`config.mk`:
```
export PLATFORM = ihp-sg13g2
export DESIGN_NAME = ndma_wr_feeder
export DESIGN_NICKNAME = d
export VERILOG_FILES = /design/src/rtl/ndma_wr_feeder.sv
export SDC_FILE = /design/constraint.sdc
export NUM_CORES = 1
export LEC_CHECK = 0
export BUFFER_PORTS_ARGS = -buffer_cell sg13g2_buf_4
export CAP_MARGIN = 20
export CORE_MARGIN = 30
export CORE_UTILIZATION = 40
export CTS_BUF_LIST = sg13g2_buf_2 sg13g2_buf_4 sg13g2_buf_8
export CTS_CLUSTER_DIAMETER = 60
export DETAILED_ROUTE_END_ITERATION = 7
export HOLD_SLACK_MARGIN = 0.12
export SLEW_MARGIN = 15
export SYNTH_ARGS = -nofsm -noshare
export SYNTH_HDL_FRONTEND = slang
export SYNTH_SLANG_ARGS = --single-unit
```
`constraint.sdc`:
```
create_clock -name clk_i -period 2.6 [get_ports clk_i]
set_input_delay 0.65 -clock clk_i [delete_from_list [all_inputs] [get_ports clk_i]]
set_output_delay 0.65 -clock clk_i [all_outputs]
set_load 0.005 [all_outputs]
```
`src/rtl/ndma_wr_feeder.sv`:
```
// ndma_wr_feeder: buffers read-side data words in a small FIFO and feeds them,
// one write at a time, to the DMA OBI write manager with incrementing
// destination addresses. Counts write responses and pulses done at the end.
//
// Handshakes:
//  - Read side: a word moves when rd_valid_i & rd_ready_o are both high on a
//    rising edge. rd_ready_o depends only on registered state, never on
//    rd_valid_i.
//  - Write side: wr_req_o is a single-cycle request; the manager answers with
//    exactly one wr_ack_i pulse. Only one write is outstanding at a time, and
//    no request is raised in a cycle where wr_ack_i is high.
module ndma_wr_feeder #(
  parameter int DEPTH = 4,
  parameter int AW    = 32,
  parameter int DW    = 32
) (
  input  logic                     clk_i,
  input  logic                     rst_i,
  input  logic                     start_i,
  input  logic [AW-1:0]            dst_addr_i,
  input  logic [15:0]              len_i,
  output logic                     busy_o,
  output logic                     done_o,
  input  logic                     rd_valid_i,
  input  logic [DW-1:0]            rd_data_i,
  output logic                     rd_ready_o,
  output logic                     wr_req_o,
  output logic [AW-1:0]            wr_addr_o,
  output logic [DW-1:0]            wr_data_o,
  input  logic                     wr_ack_i,
  output logic [$clog2(DEPTH):0]   level_o,
  output logic [1:0]               state_o
);

  localparam int PW = $clog2(DEPTH);
  localparam int LW = PW + 1;
  localparam logic [AW-1:0] STEP = AW'(DW / 8);

  typedef enum logic [1:0] {
    IDLE = 2'd0,
    RUN  = 2'd1,
    DONE = 2'd2
  } state_t;

  state_t          state_q, state_d;
  logic [AW-1:0]   cur_addr_q;
  logic [15:0]     len_q;
  logic [15:0]     push_cnt_q;
  logic [15:0]     ack_cnt_q;
  logic            outstanding_q;
  logic            zero_done_q;
  logic [DW-1:0]   mem_q [DEPTH];
  logic [PW-1:0]   wr_ptr_q, rd_ptr_q;
  logic [LW-1:0]   level_q;

  logic start_go;
  logic start_zero;
  logic full;
  logic push;
  logic pop;
  logic ack_take;

  // Next-state logic; a zero-length start only produces a done pulse.
  always_comb begin
    state_d    = state_q;
    start_go   = 1'b0;
    start_zero = 1'b0;
    unique case (state_q)
      IDLE: begin
        if (start_i) begin
          if (len_i != 16'd0) begin
            start_go = 1'b1;
            state_d  = RUN;
          end else begin
            start_zero = 1'b1;
          end
        end
      end
      RUN: begin
        if (ack_take && (ack_cnt_q == len_q - 16'd1)) state_d = DONE;
      end
      DONE:    state_d = IDLE;
      default: state_d = IDLE;
    endcase
  end

  // Datapath strobes and outputs, all derived from registered state.
  always_comb begin
    full       = (level_q == LW'(DEPTH));
    rd_ready_o = (state_q == RUN) && !full && (push_cnt_q < len_q);
    push       = rd_valid_i && rd_ready_o;
    pop        = (state_q == RUN) && (level_q != '0) && !outstanding_q && !wr_ack_i;
    ack_take   = wr_ack_i && outstanding_q;
    wr_req_o   = pop;
    wr_addr_o  = pop ? cur_addr_q : '0;
    wr_data_o  = pop ? mem_q[rd_ptr_q] : '0;
    busy_o     = (state_q == RUN) || (state_q == DONE);
    done_o     = (state_q == DONE) || zero_done_q;
    level_o    = level_q;
    state_o    = state_q;
  end

  // State register and the zero-length done pulse.
  always_ff @(posedge clk_i or posedge rst_i) begin
    if (rst_i) begin
      state_q     <= IDLE;
      zero_done_q <= 1'b0;
    end else begin
      state_q     <= state_d;
      zero_done_q <= start_zero;
    end
  end

  // Transfer counters, destination address and outstanding-write flag.
  always_ff @(posedge clk_i or posedge rst_i) begin
    if (rst_i) begin
      len_q         <= '0;
      push_cnt_q    <= '0;
      ack_cnt_q     <= '0;
      cur_addr_q    <= '0;
      outstanding_q <= 1'b0;
    end else if (start_go) begin
      len_q         <= len_i;
      push_cnt_q    <= '0;
      ack_cnt_q     <= '0;
      cur_addr_q    <= dst_addr_i;
      outstanding_q <= 1'b0;
    end else begin
      if (push) push_cnt_q <= push_cnt_q + 16'd1;
      if (pop) begin
        outstanding_q <= 1'b1;
      end else if (ack_take) begin
        outstanding_q <= 1'b0;
        ack_cnt_q     <= ack_cnt_q + 16'd1;
        cur_addr_q    <= cur_addr_q + STEP;
      end
    end
  end

  // FIFO pointers and occupancy; push and pop in one cycle keep the level.
  always_ff @(posedge clk_i or posedge rst_i) begin
    if (rst_i) begin
      wr_ptr_q <= '0;
      rd_ptr_q <= '0;
      level_q  <= '0;
    end else if (start_go) begin
      wr_ptr_q <= '0;
      rd_ptr_q <= '0;
      level_q  <= '0;
    end else begin
      if (push) wr_ptr_q <= wr_ptr_q + PW'(1);
      if (pop)  rd_ptr_q <= rd_ptr_q + PW'(1);
      unique case ({push, pop})
        2'b10:   level_q <= level_q + LW'(1);
        2'b01:   level_q <= level_q - LW'(1);
        default: level_q <= level_q;
      endcase
    end
  end

  // FIFO storage; contents are don't-care while the level says empty.
  always_ff @(posedge clk_i) begin
    if (push) mem_q[wr_ptr_q] <= rd_data_i;
  end

endmodule

```
==> run metrics, run 1 <==
Simple-Gate Fraction of Synth Area 0.136; area delta synth->final 21.1%; # setup viols final 0; Max-cap violations 0; kind of critical path flop to primary output; clk sink count 219; worst-path maximum fanout 6; most common cell after layout, fill and taps aside dfrbpq_1; DR vias 7,536; largest family of logic cells by synthesized area multiplexers; Worst EP arrival around 1.7 ns; clock latency on the worst-skew pair about 0.28 ns; Clock Tree Buf Depth 3; first drt pass iteration count 4; YS warnings 1; Worst Tran Pin Value 0.407 ns; CTS tree built; min-delay worst type flop to flop; Syn Area/Cell about 21 sq um; final WL 39,600 um; Finished Cell Area 0.0248 sq mm; HP Start cur_addr_q[0]; commonest non-fill, non-tap cells in the layout 219 x dfrbpq_1, 159 x buf_4, 144 x mux2_1; crit-path cells nor2b_1, a21oi_1, a221oi_1, o21ai_1, a221oi_1, buf_1, buf_4; compound-cell area share of the yosys netlist 0.0369; Cell Area, Placed roughly 0.023 sq mm; Die X around 290 um; routed len/inst 29.4 um; Cell Rows 59; crit path capture type primary output; Cells after Synth 984; nets@finish 1,410; number of I/O port buffers 157; gr usage total 0.0629; CTS Root Cell buf_8; RSZ-0062 raised after global routing no; CTS Buf Count 43; DR vias/cell 5.59; period utilization 0.915; status completed; Antenna Cells 0; Crit path buffers/inverters 2; initial antenna violation count 0; Initial Util 0.407; total negative slack 0 ns; clk_skew 0.0105 ns; reg2reg start len_q[0]; crit-path most repeated cell a221oi_1; Hold Fails Final Rpt 0; core area slightly above 0.05 sq mm; Final min period 2.38 ns; post-CTS setup repair buffer count 0; Pleak 1770 nW; IR Drop Worst-Case VDD 5.43 mV; die height 286 um; DR iter-0 viols 346; Die Footprint just over 0.08 sq mm; required time of the worst setup path 1.95 ns; CTS H-Tree Depth 3; Final GP Congestion between 0.5 and 0.6; layout cell share with drive strength beyond 1 0.188; Post-DRT Antenna Nets 0; post-synthesis register bit count 219; Max transition margin 0.838; hpwl dp 31,200 um; max-fanout violation count 0; power density over cell area 500 mW/mm^2; Crit path max-delay family compound AO/OA/AOI/OAI gates; pin count of the biggest net entering global routing 9; startpoint types flop; sequential area share after synthesis 0.523; top-level I/O count 158; Critical path origin len_q[0]; post-synthesis mux area share 0.189; Yosys cell types 36; XOR/XNOR Fraction of Synth Area 0.0574; vias in the first global route 8,225; crit-path max cell delay about 0.39 ns; Slowest cell on crit path a221oi_1; main flop type after synthesis dfrbpq_1; synth top area cells dfrbpq_1 52%, mux2_1 13%, mux4_1 5.9%; Worst-path clk slew 0.03 ns; TAP cells 0; first-pass GRT wire length about 60,000 um; top cell type's share of synthesized area 0.523; cell area after synthesis 0.0205 sq mm; Overflow after GRT 0; fin. max-slew vios 0; largest area contributor in the netlist dfrbpq_1; Fmax achieved 420 MHz; # DRC 0
==> sequential cells by signal, indices dropped and copies added, names as in the netlist <==
register       flops
mem_q            128
rd_ptr_q           2
zero_done_q        1
level_o            3
cur_addr_q        32
push_cnt_q        16
state_o            2
outstanding_q      1
ack_cnt_q         16
len_q             16
wr_ptr_q           2
==> synth_stat cells (18+ instances only) <==
master and number:
dfrbpq_1 219, mux2_1 144, and2_1 71, nor2_1 64, nand2_1 59, o21ai_1 50
buf_1 45, xnor2_1 41, xor2_1 40, inv_1 35, mux4_1 32, nand3_1 24
buf_8 20, nor2b_1 19, nor3_1 18
==> stage by stage <==
stage / instances / utilization / total power, mW / setup WS, ns / hold WS [ns]
2_1_floorplan: 1111 / - / 8.95 / 0.171 / 0.282
3_3_place_gp: 1280 / 0.465 / 9.90 / 0.175 / 0.301
3_5_place_dp: 1280 / 0.465 / 9.95 / 0.172 / 0.309
4_1_cts: 1347 / 0.492 / 12.5 / 0.147 / 0.318
5_1_grt: 1347 / 0.493 / 13.0 / 0.0176 / 0.328
6_report: 1347 / 0.493 / 12.4 / 0.222 / 0.315
==> metal layers <==
metal,global-route usage,wire length (um),vias to the layer above
Metal1,-,-,4145
Metal2,0.164,23300,3357
Metal4,0.0000524,313,0
Metal3,0.0947,16000,34
Metal5,0,0,-
==> cell type report <==
class | count | area, sq um
clock inverter | 13 | 111
clock buffer | 54 | 1270
tie | 128 | 929
fill | 2840 | 25600
multi-input combinational | 650 | 8600
inverter | 35 | 191
timing repair buffer | 248 | 3000
sequential | 219 | 10700
==> report_power, final <==
part | switching [mW] | internal [mW] | total (mW)
Sequential | 0.528 | 6.23 | 6.76
Clock | 0.981 | 1.56 | 2.54
Combinational | 1.14 | 1.97 | 3.11
==> final timing paths <==
path                       cells past startpoint  slack, ns             end
min in group asynchronous                      2       0.74  cur_addr_q[26]
min                                            1       0.32   cur_addr_q[0]
max                                            7       0.22      rd_ready_o
min reg2reg                                    1       0.32   cur_addr_q[0]
max in group asynchronous                      5       1.27   ack_cnt_q[13]
max reg2reg                                   10       0.48    mem_q[2][14]
==> kinds of logic after synthesis <==
kind of cell    Yosys count
xor+xnor                 81
compound gates           76
mux                     178
simple gates            315
flops                   219
other cells               1
buf+inv                 114
==> what timing repair did <==
item | 4_1_cts | 5_1_grt
setup endpoints to repair | 0 | 7
gates resized for setup | 0 | 1
hold buffers | 0 | 0
No activity file was read; power rests on OpenSTA's default activity.
==> run 2, diff against run 1 <==
ABC_AREA = 1   (was unset)
==> run 2 against run 1 <==
Compared with the run above: total power increased by 0.51%; first-iteration DRC count decreased by 1.7%; register-to-register slack got worse by 0.29 ns; critical endpoint is now cur_addr_q[31]; largest power group unchanged; highest routed layer is now Metal5.
==> run metrics, run 2 <==
Cell Area, Placed 0.0240 sq mm (+2.5%); Largest regs mem_q (128), cur_addr_q (32); HP Start mem_q[1][18]; initial antenna violation count 0 (unchanged); total negative slack 0 ns (unchanged); core area 0.0502 sq mm (-0.42%); die height 285 um (-0.33%); DR vias 9,641 (+28%); CTS Root Cell buf_8; Clock Tree Buf Depth 3 (unchanged); most common cell after layout, fill and taps aside dfrbpq_1; Worst-path clk slew 0.03 ns (about the same); Overflow after GRT 0 (unchanged); min-delay worst type flop to flop; Final min period 2.41 ns (+0.0289 ns); IR Drop Worst-Case VDD 9.06 mV (+67%); worst hold path stage count 2 (+1); nets@finish 1,846 (+31%); clock share of power 0.173 (-0.032); max-fanout violation count 0 (unchanged); Hold Fails Final Rpt 0 (unchanged); status completed; Die Footprint 0.0815 sq mm (-0.67%); main flop type after synthesis dfrbpq_1; Final Hold Slack 0.286 ns (-0.0288 ns); sequential share of power 0.554 (+0.009); most used routing layer Metal2; Global Route Metal4 Usage 0.000105 (+0.0000528); first-pass GRT wire length 67,100 um (+12%); Hold Path Sink mem_q[1][18]; commonest non-fill, non-tap cells in the layout 219 x dfrbpq_1, 203 x o21ai_1, 189 x nand2_1; post-synthesis mux area share 0.00357 (-0.185); Cells after Synth 1,368 (+39%); post-CTS setup repair buffer count 0 (unchanged); post-synthesis register bit count 219 (unchanged); first drt pass iteration count 4 (unchanged); Max transition margin 0.893 (+0.0550); largest family of logic cells by synthesized area simple AND/OR/NAND/NOR gates; CTS Buf Count 40 (-7.0%); fin. max-slew vios 0 (unchanged); area delta synth->final 23.8%; Power Total 12.5 mW (+0.51%); reg2reg start cur_addr_q[2]; P_int 9.14 mW (-6.3%); XOR/XNOR Fraction of Synth Area 0.0286 (-0.0288); Metal3 Usage GRT 0.118 (+0.0234); required time of the worst setup path 2.76 ns (+0.81 ns); layout cell share with drive strength beyond 1 0.136 (-0.0515); CTS Hold Bufs 0 (unchanged); Largest Register mem_q; worst-path maximum fanout 5 (-1); Inst Count DP 1,719 (+34%); Worst Tran Pin Value 0.269 ns (-0.138 ns); R2R setup slack 0.19 ns (-0.29 ns); Register-to-Register Path Depth 15 (+5); routed len/inst 24.2 um (-18%); reg-to-reg critical path endpoint cur_addr_q[31]; Simple-Gate Fraction of Synth Area 0.205 (+0.0687); top-level I/O count 158 (unchanged); synth top area cells dfrbpq_1 53%, o21ai_1 9.1%, nand2_1 6.8%; Critical path origin cur_addr_q[2]; Layout fillers 3,009 (+6.0%); Cell Rows 59 (unchanged); sequential area share after synthesis 0.528 (+0.00446); hpwl dp 34,200 um (+9.6%); cell area after synthesis 0.0203 sq mm (-0.84%); TAP cells 0 (unchanged); Post-DRT Antenna Nets 0 (unchanged); vias in the first global route 10,246 (+25%); YS warnings 1 (unchanged); most numerous cell in the Yosys netlist dfrbpq_1; Fmax achieved 415 MHz (-1.2%); period utilization 0.926 (+0.0111); power density over cell area 495 mW/mm^2 (-0.86%); Initial Util 0.405 (-0.00170); CTS H-Tree Depth 3 (unchanged); CTS resizes 0 (unchanged); clock latency on the worst-skew pair 0.28 ns (about the same); number of I/O port buffers 157 (unchanged); Final GP Congestion 0.554 (+8.6%); largest area contributor in the netlist dfrbpq_1; Yosys cell types 31 (-14%); DR vias/cell 5.43 (-2.9%); Pleak 1690 nW (-4.5%); # DRC 0 (unchanged); Syn Area/Cell 14.9 sq um (-29%); switching share of total power 0.267 (+0.0534); Max-cap violations 0 (unchanged); Layout Cells excl Fill 1,775 (+32%); number of flip-flops in the largest register 128 (unchanged); Worst EP arrival 2.56 ns (+0.83 ns); gr usage total 0.0689 (+0.00605); # setup viols final 0 (unchanged); clk_skew 0.00961 ns (-0.000863 ns); CTS tree built; kind of critical path flop to flop; Finished Cell Area 0.0252 sq mm (+1.4%); Die X 285 um (-0.33%); clk sink count 219 (unchanged); Metal2 usage 0.162 (-0.00234); crit path capture type flop; pin count of the biggest net entering global routing 9 (unchanged); compound-cell area share of the yosys netlist 0.158 (+0.121); top cell type's share of synthesized area 0.528 (+0.00446); final WL 42,900 um (+8.2%); Antenna Cells 0 (unchanged); combinational fraction of design power 0.273 (+0.022); DR iter-0 viols 340 (-1.7%); Sw Pwr 3.33 mW (+26%); Post-synth top cells 219 x dfrbpq_1, 203 x o21ai_1, 191 x nand2_1; startpoint types flop
## run 2: cell count changes in the layout (fill, tap and decap cells not counted), sizes merged, moves of 45 or more
cell | previous run | this run
mux2 | 146 | 4
a21oi | 8 | 104
o21ai | 50 | 203
nor2 | 65 | 116
and2 | 71 | 4
inv | 48 | 182
nand2b | 16 | 71
nand2 | 60 | 193
buf | 302 | 347
## run 2: how the worst max path moves through the flow
stage	endpoint	slack, ns	depth (start not counted)
CTS	wr_data_o[6]	0.14	9
finish	cur_addr_q[31]	0.19	15
floorplan	ack_cnt_q[15]	0.16	26
global placement	ack_cnt_q[15]	0.06	27
detailed placement	ack_cnt_q[15]	0.04	27
global route	state_o[1]	-0.01	22
## run 2: power by group through the flow
stage | Sequential [mW] | Clock (mW) | Combinational, mW
4_1_cts | 6.91 | 2.19 | 3.44
2_1_floorplan | 6.79 | 0 | 2.27
3_3_place_gp | 6.92 | 0 | 3.34
5_1_grt | 7.01 | 2.33 | 3.85
3_5_place_dp | 6.95 | 0 | 3.42
6_report | 6.91 | 2.16 | 3.40
## run 2: routing by layer
metal	wire length, um	up-vias
Metal1	-	5308
Metal2	22500	4227
Metal3	19900	98
Metal4	407	8
Metal5	23	-
## run 2: kinds of logic (layout without fill, tap and decap cells)
kind of cell / count (synthesis) / count (layout)
AND/OR/NAND/NOR: 510 / 510
AO/OA/AOI/OAI: 345 / 345
buffers and inverters: 249 / 529
flip-flops: 219 / 219
XOR/XNOR: 40 / 40
multiplexers: 4 / 4
other: 1 / 128
## run 2: through the flow
stage	setup WS, ns	utilization
finish	0.193	0.501
CTS	0.143	0.501
floorplan	0.156	-
detailed placement	0.0429	0.479
global placement	0.0584	0.479
global route	-0.0125	0.501
## run 2: area by class of cell
cell class,count,area (sq um),area share
sequential,219,10700,0.426
multi-input combinational,899,8060,0.320
timing repair buffer,304,3410,0.136
clock buffer,43,1010,0.0403
inverter,169,936,0.0372
tie,128,929,0.0369
clock inverter,13,92.5,0.00368
## run 2: critical path, stage by stage, from the launching register on
cell and delay [ns]:
dfrbpq_1 0.22, nand2_2 0.09, nor3_2 0.10, nand4_1 0.21
nor3_2 0.21, nand4_1 0.19, nor3_2 0.16, nand4_1 0.17
nor3_2 0.15, nand4_1 0.25, nor3_2 0.17, nand3_1 0.14
nand2_1 0.07, nand3_1 0.08, nand2_1 0.05, nand2_1 0.05
